===== src/rtl/parity_engine.sv =====
// -----------------------------------------------------------------------------
// parity_engine
//   Parity generator (TX) and checker (RX) for the UART datapath, with sticky
//   error status and saturating error/frame counters for the register file.
//
// Parameters:
//   WIDTH      data word width (1..16)
//   CNT_WIDTH  width of the error and frame counters (2..16)
//
// Ports:
//   clk, reset        rising-edge clock, synchronous active-high reset
//   par_en_in         1 = parity enabled
//   par_type_in       00 even, 01 odd, 10 mark, 11 space
//   gen_valid_in      generate request, qualifies gen_data_in
//   gen_data_in       TX data word
//   gen_valid_out     one-cycle pulse, par_bit_out updated this cycle
//   par_bit_out       generated parity bit, held between requests
//   chk_valid_in      check request, qualifies chk_data_in / chk_par_in
//   chk_data_in       RX data word
//   chk_par_in        received parity bit
//   chk_valid_out     one-cycle pulse, par_err_out valid this cycle
//   par_err_out       parity mismatch of the checked word (0 when no pulse)
//   err_sticky_out    set on any mismatch, held until clear_in
//   err_count_out     saturating mismatch count
//   frame_count_out   saturating checked-word count
//   clear_in          synchronous clear of sticky flag and both counters
//
// Handshake: both paths are valid-only (no ready). A request is accepted on
// every rising edge where its valid input is high and reset is low; the
// matching *_valid_out pulses for exactly one cycle one clock later. There is
// no backpressure, so back-to-back requests are accepted every cycle.
// -----------------------------------------------------------------------------
module parity_engine #(
  parameter int WIDTH     = 8,
  parameter int CNT_WIDTH = 8
) (
  input  logic                 clk,
  input  logic                 reset,
  input  logic                 par_en_in,
  input  logic [1:0]           par_type_in,
  input  logic                 gen_valid_in,
  input  logic [WIDTH-1:0]     gen_data_in,
  output logic                 gen_valid_out,
  output logic                 par_bit_out,
  input  logic                 chk_valid_in,
  input  logic [WIDTH-1:0]     chk_data_in,
  input  logic                 chk_par_in,
  output logic                 chk_valid_out,
  output logic                 par_err_out,
  output logic                 err_sticky_out,
  output logic [CNT_WIDTH-1:0] err_count_out,
  output logic [CNT_WIDTH-1:0] frame_count_out,
  input  logic                 clear_in
);

  localparam logic [CNT_WIDTH-1:0] CNT_MAX = '1;
  localparam logic [CNT_WIDTH-1:0] CNT_ONE = {{(CNT_WIDTH-1){1'b0}}, 1'b1};

  // Expected parity bit for a word under the selected parity type.
  function automatic logic calc_par(input logic [WIDTH-1:0] d,
                                    input logic [1:0]       t);
    logic p;
    case (t)
      2'b00:   p = ^d;
      2'b01:   p = ~(^d);
      2'b10:   p = 1'b1;
      default: p = 1'b0;
    endcase
    return p;
  endfunction

  logic                 gen_par;
  logic                 chk_mismatch;
  logic [CNT_WIDTH-1:0] frame_base;
  logic [CNT_WIDTH-1:0] err_base;
  logic                 sticky_base;
  logic [CNT_WIDTH-1:0] frame_next;
  logic [CNT_WIDTH-1:0] err_next;
  logic                 sticky_next;

  always_comb begin
    gen_par      = calc_par(gen_data_in, par_type_in);
    chk_mismatch = par_en_in && (chk_par_in != calc_par(chk_data_in, par_type_in));

    // clear_in zeroes the status first; a check in the same cycle then
    // accumulates on top of the cleared value so it is never lost.
    frame_base  = clear_in ? '0   : frame_count_out;
    err_base    = clear_in ? '0   : err_count_out;
    sticky_base = clear_in ? 1'b0 : err_sticky_out;

    frame_next = frame_base;
    if (chk_valid_in && (frame_base != CNT_MAX)) begin
      frame_next = frame_base + CNT_ONE;
    end

    err_next = err_base;
    if (chk_valid_in && chk_mismatch && (err_base != CNT_MAX)) begin
      err_next = err_base + CNT_ONE;
    end

    sticky_next = sticky_base | (chk_valid_in & chk_mismatch);
  end

  always_ff @(posedge clk) begin
    if (reset) begin
      gen_valid_out   <= 1'b0;
      par_bit_out     <= 1'b0;
      chk_valid_out   <= 1'b0;
      par_err_out     <= 1'b0;
      err_sticky_out  <= 1'b0;
      err_count_out   <= '0;
      frame_count_out <= '0;
    end else begin
      gen_valid_out <= gen_valid_in;
      // Disabled parity still acknowledges the request but keeps the old bit.
      if (gen_valid_in && par_en_in) begin
        par_bit_out <= gen_par;
      end

      chk_valid_out   <= chk_valid_in;
      par_err_out     <= chk_valid_in & chk_mismatch;
      err_sticky_out  <= sticky_next;
      err_count_out   <= err_next;
      frame_count_out <= frame_next;
    end
  end

endmodule

===== config.mk =====
export PLATFORM = asap7
export DESIGN_NAME = parity_engine
export DESIGN_NICKNAME = d
export VERILOG_FILES = /design/src/rtl/parity_engine.sv
export SDC_FILE = /design/constraint.sdc
export NUM_CORES = 1
export LEC_CHECK = 0
export ABC_AREA = 0
export BUFFER_PORTS_ARGS = -buffer_cell BUFx4_ASAP7_75t_R
export CAP_MARGIN = 10
export CORE_ASPECT_RATIO = 1.4
export CORE_UTILIZATION = 46
export CORNER = TC
export CTS_CLUSTER_SIZE = 28
export DETAILED_ROUTE_END_ITERATION = 7
export GPL_TIMING_DRIVEN = 0
export PLACE_DENSITY = 0.79
export SYNTH_ARGS = -nofsm -noshare
export SYNTH_HDL_FRONTEND = slang
export SYNTH_SLANG_ARGS = --single-unit

===== constraint.sdc =====
# times in ps, capacitances in fF
create_clock -name clk -period 315 [get_ports clk]
set_clock_uncertainty 15 [all_clocks]
set_input_delay 63 -clock clk [delete_from_list [all_inputs] [get_ports clk]]
set_output_delay 63 -clock clk [all_outputs]
set_load 5 [all_outputs]

Word level (Yosys, flattened, before mapping)
Index checks and enable logic that the tools add are counted.
{ "word_totals": {"regBits": 21, "input_bits": 25, "output_inout_bits": 21, "wordCells": 33} }
{ "op_classes": {"add_sub_neg": 2, "eq_ne": 5, "n_mux": 7, "bitwise_logic": 4, "n_reduce_logical": 8} }
{ "ops": {"columns": ["operator", "count"], "rows": [
  ["8-bit two-way mux", 4],
  ["8-bit by 1-bit adder with 8-bit output (second input constant)", 2],
  ["8-bit inequality test (second input constant)", 2],
  ["8-bit XOR reduction", 2],
  ["1-bit case mux with 3 select lines", 2],
  ["1-bit logical AND", 5],
  ["2-bit by 1-bit equality test with 1-bit output (second input constant)", 1],
  ["2-bit equality test (second input constant)", 1],
  ["2-bit zero test", 1],
  ["1-bit inverter", 2],
  ["1-bit bitwise AND", 1],
  ["1-bit two-way mux", 1],
  ["1-bit inequality test", 1],
  ["1-bit bitwise OR", 1]
]} }

Depth between registers and ports, before layout
Gate-level depths: netlist of the first run.
{ "depth": {"depth_word": 8, "depth_mapped": 8, "mapped_depth_nobuf": 7} }

Worst setup path before layout of the first run
OpenSTA, ideal clock, no wires.
{ "synth_timing": {"kind": "in2reg", "startpoint": "input port chk_data_in[1]", "endpoint": "register err_count_out[4]", "setup_time_ps": 20.7, "arrival_ps": 281.6, "required_time_ps": 279.3, "slack_ps": -2.4, "stages": 8, "path_buffers": 1, "path_cell_list": "XNOR2x2 -> XNOR2x1 -> XNOR2x1 -> OR3x1 -> AO211x2 -> BUFx6f -> OR4x1 -> OAI21x1"} }
{ "synth_via": {"elab_chain_cells": 8} }
{ "synth_rtl": {"columns": ["item", "line_no", "source"], "rows": [
  ["start, declared", "46", "input logic [WIDTH-1:0] chk_data_in,"],
  ["8-bit XOR reduction *", "64, 65", null],
  ["1-bit inverter", "65", "2'b01: p = ~(^d);"],
  ["1-bit case mux with 3 select lines *", "63", "case (t)"],
  ["1-bit inequality test *", "83", "chk_mismatch = par_en_in && (chk_par_in != calc_par(chk_data_in, par_type_in));"],
  ["1-bit logical AND *", "83", null],
  ["1-bit logical AND * (2 in series)", "97", "if (chk_valid_in && chk_mismatch && (err_base != CNT_MAX)) begin"],
  ["8-bit two-way mux *", "97", null],
  ["end signal, assigned", "123", "err_count_out <= err_next;"],
  ["end, declared", "51", "output logic [CNT_WIDTH-1:0] err_count_out,"]
]} }
Mark *: on every way between the ends. The rest lies on a longest branch, timed or not.
A chain may end at the register's enable or synchronous reset.

Worst setup path after layout of the first run
{ "layout_timing": {"startpoint": "register err_count_out[1]", "endpoint": "register err_count_out[2]"} }
{ "layout_via": {"elab_chain_cells": 4, "word_cells_on_any_way": 5, "cone_classes": "add/sub (1); eq/ne (1); mux (2); reduce/logical (1)"} }
{ "layout_rtl": {"columns": ["item", "line_no", "source"], "rows": [
  ["8-bit two-way mux *", "88", "err_base = clear_in ? '0 : err_count_out;"],
  ["parallel branches: the longest is 2 deep, another holds 8-bit by 1-bit adder with 8-bit output", null, null],
  ["8-bit two-way mux *", "97", null]
]} }
Every way passes the cells marked *.

==> run metrics, run 1 <==
Final Hold Fails 0; total number of vias approximately 1.3k; ant diodes 0; most frequent cells in the layout BUFx4, INVx1, DFFHQNx1; Initial DRC Count 22; Netlist cell types 27; clk root buf BUFx2; Slew @ Worst Pin between 50 and 60 ps; run status complete, no violations; largest net degree at the start of global routing 13; Leak Pwr roughly 25 nW; post-synthesis xor/xnor area fraction 0.181; share of cells above drive strength 1 0.503; Post-Syn Nets ~160; worst-path fanout max 10; maximum vdd drop approximately 0.0046 V; DP HPWL 284 um; Initial Utilization 0.471; FILL cells between 200 and 250; sequential area share after synthesis 0.341; Sum Neg Setup Slack 0 ps; Yosys top cell by area DFFHQNx1; Setup-failing EPs final 0; core footprint between 30 and 40 um2; number of global-route vias before repair 1,329; PortBufs 43; Routed Antenna Nets 0; Final min period roughly 310 ps; DR pass1 iterations 2; Post-Syn Area per Cell roughly 0.13 um2; routed wire length around 340 um; mapped cell area 18.0 um2; critical path type reg -> reg; Fin Hold WS ~24 ps; Non-Filler Instances roughly 250; # IOs 46; Final GP Congestion a little over 0.5; via-per-instance ratio 5.43; total global-route track usage 0.0634; Routed wire per std cell approximately 1.4 um; Yosys warnings 1; RSZ-0062 raised after global routing false; slowest cell on the critical path DFFHQNx1; top cells by area, synth DFFHQNx1, XNOR2x2, INVx1; Crit path arrival time around 340 ps; PwrDens ~7100 nW/um2; hold crit path type in -> reg; post-cts gate resize count 0; routed length on M2 roughly 110 um; DR top layer M5; Yosys reg bits 21; Slew Limit Fails 0; cell count after placement 236; drt drc 0; cell count after synthesis 139; routed wl M3 approximately 170 um; die width 7.28 um; Slew headroom 0.825; NumNets Final between 200 and 250; top cell type's share of synthesized area 0.341; Sink Count 21; crit-path cells OR3x1, OR3x2, OR2x6, NOR2x2, AO211x2, BUFx6f, OAI21x1, OA211x2; total CTS buffers 3; total gr overflow 0; worst endpoint required time about 350 ps; first-pass GRT wire length between 500 and 600 um; TritonCTS clock tree built; routed wl M4 approximately 36 um; Reg clk slew, reported paths between 30 and 40 ps; Max-cap violations 0; commonest non-fill, non-tap cell in the layout BUFx4; area of the multi-input gates between 10 and 15 um2; adder and majority gate portion of the synthesized area 0; Clk Latency, worst-skew pair 47 ps; clk buf depth 2; complex-gate fraction of the synthesized area 0.153; Layout Area Growth over Synthesis 38.9%; largest family of logic cells by synthesized area simple AND/OR/NAND/NOR gates; area of the die between 60 and 70 um2; fmax 3.27 GHz; Seq. cell area slightly above 6 um2; H-tree Lvls 1; Worst setup SP type register; row count 27; fraction of the mapped netlist area in simple logic gates 0.247; Crit. End Element register; DIE HEIGHT 9.40 um; Tcrit/Tclk final 0.971; Worst path max stage delay 61 ps
-- cells by family after synthesis --
family	after synthesis
AOI/OAI and AO/OA	23
xor gates and xnor gates	20
buffers and inverters	28
DFF	21
and+or+nand+nor	47
-- timing repair --
item                                    in CTS  in global routing
endpoints found under the setup margin       4                  2
hold buffers                                 0                  0
setup buffers                                3                  4
pin swaps                                    0                  1
cloned                                       0                  0
-- worst max-delay path: cells and delay by family, from the launching register on --
family,cells,cell delay [ps]
AND/OR/NAND/NOR,4,126
flip-flops,1,61
AO/OA/AOI/OAI,3,76
buffers and inverters,1,25
-- synthesized netlist by cell type --
cell type	n
INVx1	24
DFFHQNx1	21
XNOR2x2	15
OR3x1	12
NOR2x1	9
OAI21x1	9
AND2x2	7
OA21x2	5
AND3x1	4
OR4x1	4
AOI21x1	3
BUFx2	3
OR2x2	3
XNOR2x1	3
OA211x2	2
OAI22x1	2
OR5x1	2
XOR2x2	2
AND4x1	1
AO211x2	1
AO21x1	1
BUFx6f	1
NAND2x1	1
NOR2x2	1
OR2x6	1
OR3x2	1
OR4x2	1
-- final cells by class --
| class | count | share of cell area |
|---|---|---|
| inverter | 24 | 0.0420 |
| timing repair buffer | 50 | 0.200 |
| buffer | 4 | 0.0146 |
| clock buffer | 4 | 0.0169 |
| tap | 54 | 0.0630 |
| multi-input combinational | 90 | 0.418 |
| sequential | 21 | 0.245 |
-- state kept, by name (all words and copies together) (netlist names) --
signal,cells
par_bit_out,1
chk_valid_out,1
gen_valid_out,1
err_count_out,8
frame_count_out,8
par_err_out,1
err_sticky_out,1
-- path summary, 6_finish.rpt --
kind / from / to / slack [ps] / depth (start not counted)
min reg2reg: err_sticky_out / err_sticky_out / 54 / 2
max: err_count_out[1] / err_count_out[2] / 9 / 8
max reg2reg: err_count_out[1] / err_count_out[2] / 9 / 8
min: reset / err_count_out[7] / 24 / 2
-- through the flow --
step	utilization	total power, mW	setup WS (ps)	area (um2)
3_5_place_dp	0.627	0.133	-32.3	23.9
4_1_cts	0.645	0.178	4.65	24.6
2_1_floorplan	-	0.119	-0.454	18.0
3_3_place_gp	0.627	0.132	-27.3	23.9
6_report	0.654	0.177	9.29	25.0
5_1_grt	0.654	0.181	2.88	25.0
-- metal layers --
layer / up-vias / global-route usage
M7: - / 0
M4: 19 / 0.0302
M2: 692 / 0.115
M6: 0 / 0
M1: 555 / -
M5: 0 / 0.0311
M3: 75 / 0.132
-- where the power goes --
part / leakage, nW / switching [mW] / total (mW) / internal, mW
Sequential: 4.63 / 0.00136 / 0.0819 / 0.0806
Combinational: 19.8 / 0.0208 / 0.0476 / 0.0267
Clock: 0.512 / 0.0246 / 0.0477 / 0.0231
Total: 25.0 / 0.0468 / 0.177 / 0.130
(Power assumes the default switching activity.)
==> inputs of run 2 (changes only) <==
CORE_MARGIN = 0.5   (was unset)
PLACE_DENSITY = 0.77   (was 0.79)
==> run metrics, run 2 (synthesis results as in run 1) <==
routed wire length roughly 320 um; Clk Latency, worst-skew pair between 40 and 50 ps; row count 27; ant diodes 0; DP HPWL between 200 and 300 um; Tcrit/Tclk final 0.977; slowest cell on the critical path DFFHQNx1; Initial Utilization 0.471; Slew Limit Fails 0; run status complete, no violations; Setup crit end err_count_out[2]; maximum vdd drop roughly 0.0046 V; Final GP Congestion about 0.52; Top Registers err_count_out (8), frame_count_out (8); critical path type reg -> reg; clk buf depth 2; Sink Count 21; number of global-route vias before repair 1,384; Routed Antenna Nets 0; total number of vias roughly 1.3k; FILL cells 240; area of the multi-input gates approximately 10 um2; WP buf/inv 1; Slew headroom 0.831; Crit. path cell count 8; core footprint about 38 um2; # IOs 46; largest net degree at the start of global routing 13; Sum Neg Setup Slack 0 ps; die width roughly 6.3 um; combinational power share 0.269; post-cts gate resize count 0; RSZ-0062 raised after global routing false; hold crit path type in -> reg; DR pass1 iterations 3; beginning of the critical path err_count_out[1]; total gr overflow 0; Slew @ Worst Pin 53.9 ps; Final Hold Fails 0; total CTS buffers 3; Crit path arrival time about 340 ps; area of the die between 50 and 60 um2; part of the power in registers 0.463; share of cells above drive strength 1 0.497; NetSw around 47 uW; drt drc 0; Routed wire per std cell roughly 1.3 um; total global-route track usage 0.0815; most frequent cells in the layout BUFx4, INVx1, DFFHQNx1; clk root buf BUFx2; Seq. cell area approximately 6 um2; Final Cell Area 24.8 um2; NumNets Final between 200 and 250; switch share 0.263; fmax between 3 and 4 GHz; Final min period just over 300 ps; Setup-failing EPs final 0; reg-to-reg slack, setup roughly 7.4 ps; first-pass GRT wire length roughly 560 um; P_int 130 uW; Layout Area Growth over Synthesis 38.0%; commonest non-fill, non-tap cell in the layout BUFx4; Reg clk slew, reported paths ~37 ps; Top delay family on crit path simple AND/OR/NAND/NOR gates; PwrDens slightly above 7000 nW/um2; worst r2r path cells 8; Crit. End Element register; Clk pwr share 0.268; Leak Pwr approximately 25 nW; DIE HEIGHT approximately 8.4 um; worst endpoint required time ~350 ps; Initial DRC Count 7; via-per-instance ratio approximately 5.4; reg-to-reg endpoint err_count_out[2]; TritonCTS clock tree built; PortBufs between 40 and 50; placed cell area between 20 and 25 um2; worst-path fanout max 10; Max-cap violations 0; Post-CTS Hold Buffers 0; H-tree Lvls 1; Worst path max stage delay roughly 63 ps; Worst setup SP type register; crit-path cells OR3x1, OR3x2, OR2x6, NOR2x2, AO211x2, BUFx6f, OAI21x1, OA211x2; Worst R2R Start err_count_out[1]
-- run 2: cell type report --
type / count / area share
inverters: 24 / 0.0423
clock buffers: 4 / 0.0170
repair buffers: 48 / 0.195
flip-flops and latches: 21 / 0.247
well taps: 54 / 0.0635
plain buffers: 4 / 0.0147
multi-input cells: 90 / 0.421
-- run 2: worst min-delay path by stage --
| stage | startpoint | to | cells past startpoint |
|---|---|---|---|
| floorplan | err_sticky_out | err_sticky_out | 2 |
| finish | reset | err_count_out[5] | 2 |
| CTS | gen_valid_in | gen_valid_out | 2 |
| global placement | err_sticky_out | err_sticky_out | 2 |
| detailed placement | err_sticky_out | err_sticky_out | 2 |
| global route | gen_valid_in | gen_valid_out | 2 |
-- run 2: per-layer routing --
metal	routed length, um	track usage	up-vias	part of all wire
M5	12	0.0311	0	0.037
M7	0	0	-	0
M3	181	0.192	65	0.56
M2	107	0.140	685	0.33
M6	0	0	0	0
M4	21	0.0263	17	0.065
M1	-	-	550	-
-- run 2: power by group through the flow --
stage / registers, mW / logic (mW) / clock network [mW]
3_5_place_dp: 0.0858 / 0.0471 / 0
3_3_place_gp: 0.0857 / 0.0465 / 0
4_1_cts: 0.0819 / 0.0479 / 0.0480
2_1_floorplan: 0.0856 / 0.0330 / 0
6_report: 0.0820 / 0.0476 / 0.0475
5_1_grt: 0.0820 / 0.0496 / 0.0503
-- run 2: timing repair --
action | CTS | global route
endpoints found under the setup margin | 4 | 2
setup buffers | 3 | 2
pin swaps | 0 | 2
gates cloned | 0 | 0
-- run 2: per-stage QoR --
step           power (mW)  hold slack, ps  worst slack (ps)  instances   util
2_1_floorplan       0.119            52.8            -0.454        139      -
3_3_place_gp        0.132            54.3             -29.3        236  0.627
3_5_place_dp        0.133            56.2             -31.3        236  0.627
4_1_cts             0.178            23.9              2.44        243  0.645
5_1_grt             0.182            22.0              3.26        245  0.649
6_report            0.177            23.5              7.36        245  0.649
==> inputs of run 3 (changes only) <==
RECOVER_POWER = 100   (was unset)
==> run metrics, run 3 (synthesis results as in run 1) <==
setup slack after layout a little under 7 ps; Reg clk slew, reported paths between 30 and 40 ps; Clk Latency, worst-skew pair approximately 47 ps; critical path type reg -> reg; crit-path cells OR3x1, OR3x2, OR2x6, NOR2x1, AO211x2, BUFx6f, OAI21x1, OA211x2; worst endpoint required time between 300 and 400 ps; total global-route track usage 0.0815; reg-to-reg slack, setup just under 7 ps; DP HPWL around 270 um; Setup-failing EPs final 0; reg-to-reg endpoint err_count_out[2]; Final GP Congestion 0.522; # IOs 46; Clk pwr share 0.268; Hold Path Sink err_count_out[5]; share of cells above drive strength 1 0.492; DIE HEIGHT 8.40 um; core footprint 38.2 um2; Max-cap violations 0; worst-path fanout max 10; Slew @ Worst Pin approximately 54 ps; NetSw 46.6 uW; Crit. End Element register; clk root buf BUFx2; Leak Pwr roughly 24 nW; clk buf depth 2; Slew headroom 0.831; Top Registers err_count_out (8), frame_count_out (8); routed wl M4 around 21 um; largest net degree at the start of global routing 13; routed wire length 323 um; Worst path max stage delay ~62 ps; Routed Antenna Nets 0; part of the power in registers 0.463; first-pass GRT wire length about 560 um; worst r2r path cells 8; PwrDens between 7000 and 8000 nW/um2; Final min period just over 300 ps; WP buf/inv 1; Crit path arrival time 340 ps; Final Hold Fails 0; H-tree Lvls 1; Initial Utilization 0.471; PortBufs 43; FILL cells ~240; placed cell area 23.9 um2; Initial DRC Count 7; total number of vias between 1k and 1.5k; NumNets Final between 200 and 250; Layout Area Growth over Synthesis 37.4%; routed length on M2 108 um; via-per-instance ratio 5.36; routed wl M3 180 um; Worst setup SP type register; Top delay family on crit path simple AND/OR/NAND/NOR gates; ant diodes 0; drt drc 0; Post-CTS Hold Buffers 0; most frequent cells in the layout BUFx4, INVx1, DFFHQNx1; DR pass1 iterations 3; pre-CTS setup slack -31.3 ps; hold path depth 2; fmax 3.24 GHz; TritonCTS clock tree built; switch share 0.263; Fin Hold WS ~24 ps; Worst R2R Start err_count_out[1]; maximum vdd drop roughly 0.0046 V; hold crit path type in -> reg; total gr overflow 0; P_int between 100 and 150 uW; slowest cell on the critical path DFFHQNx1; area of the die 52.8 um2; commonest non-fill, non-tap cell in the layout BUFx4; Final Cell Area around 25 um2; Tcrit/Tclk final 0.978; row count 27; Sum Neg Setup Slack 0 ps; RSZ-0062 raised after global routing false; die width 6.28 um; combinational power share 0.268; final total power approximately 180 uW; total CTS buffers 3; worst hold path startpoint reset; number of global-route vias before repair 1,384; Slew Limit Fails 0; Sink Count 21; post-cts gate resize count 0; Routed wire per std cell around 1.3 um; run status complete, no violations
==> run 3: what timing repair did <==
action | in CTS | in global routing
pin swaps | 0 | 2
setup buffers | 3 | 2
setup endpoints to repair | 4 | 2
==> run 3: cell type report <==
| cell class | instances | area (um2) | area share |
|---|---|---|---|
| Multi-Input combinational cell | 90 | 10.4 | 0.420 |
| Sequential cell | 21 | 6.12 | 0.248 |
| Timing Repair Buffer | 48 | 4.78 | 0.194 |
| Tap cell | 54 | 1.57 | 0.0638 |
| Inverter | 24 | 1.05 | 0.0425 |
| Clock buffer | 4 | 0.423 | 0.0171 |
| Buffer | 4 | 0.365 | 0.0148 |
==> run 3: power groups by stage <==
stage,registers [mW],logic [mW],clock network (mW)
CTS,0.0819,0.0479,0.0480
global placement,0.0857,0.0465,0
global route,0.0820,0.0495,0.0503
floorplan,0.0856,0.0330,0
detailed placement,0.0858,0.0471,0
finish,0.0819,0.0474,0.0475
==> run 3: worst max-delay path by stage <==
stage | startpoint | end | cells after the start
floorplan | chk_data_in[1] | err_count_out[4] | 8
finish | err_count_out[1] | err_count_out[2] | 8
CTS | err_count_out[1] | err_count_out[2] | 8
detailed placement | chk_data_in[2] | err_count_out[4] | 9
global placement | chk_data_in[1] | err_count_out[4] | 9
global route | err_count_out[1] | err_count_out[2] | 8
==> run 3: per-layer routing <==
| layer | vias up | GRT usage | share of wire |
|---|---|---|---|
| M7 | - | 0 | 0 |
| M1 | 550 | - | - |
| M5 | 0 | 0.0311 | 0.037 |
| M6 | 0 | 0 | 0 |
| M2 | 681 | 0.140 | 0.33 |
| M4 | 17 | 0.0263 | 0.065 |
| M3 | 65 | 0.192 | 0.56 |
==> run 3: stage by stage <==
| stage | cells | util |
|---|---|---|
| after detailed placement | 236 | 0.627 |
| after global placement | 236 | 0.627 |
| after CTS | 243 | 0.645 |
| after floorplan | 139 | - |
| after global routing | 245 | 0.647 |
| final | 245 | 0.647 |
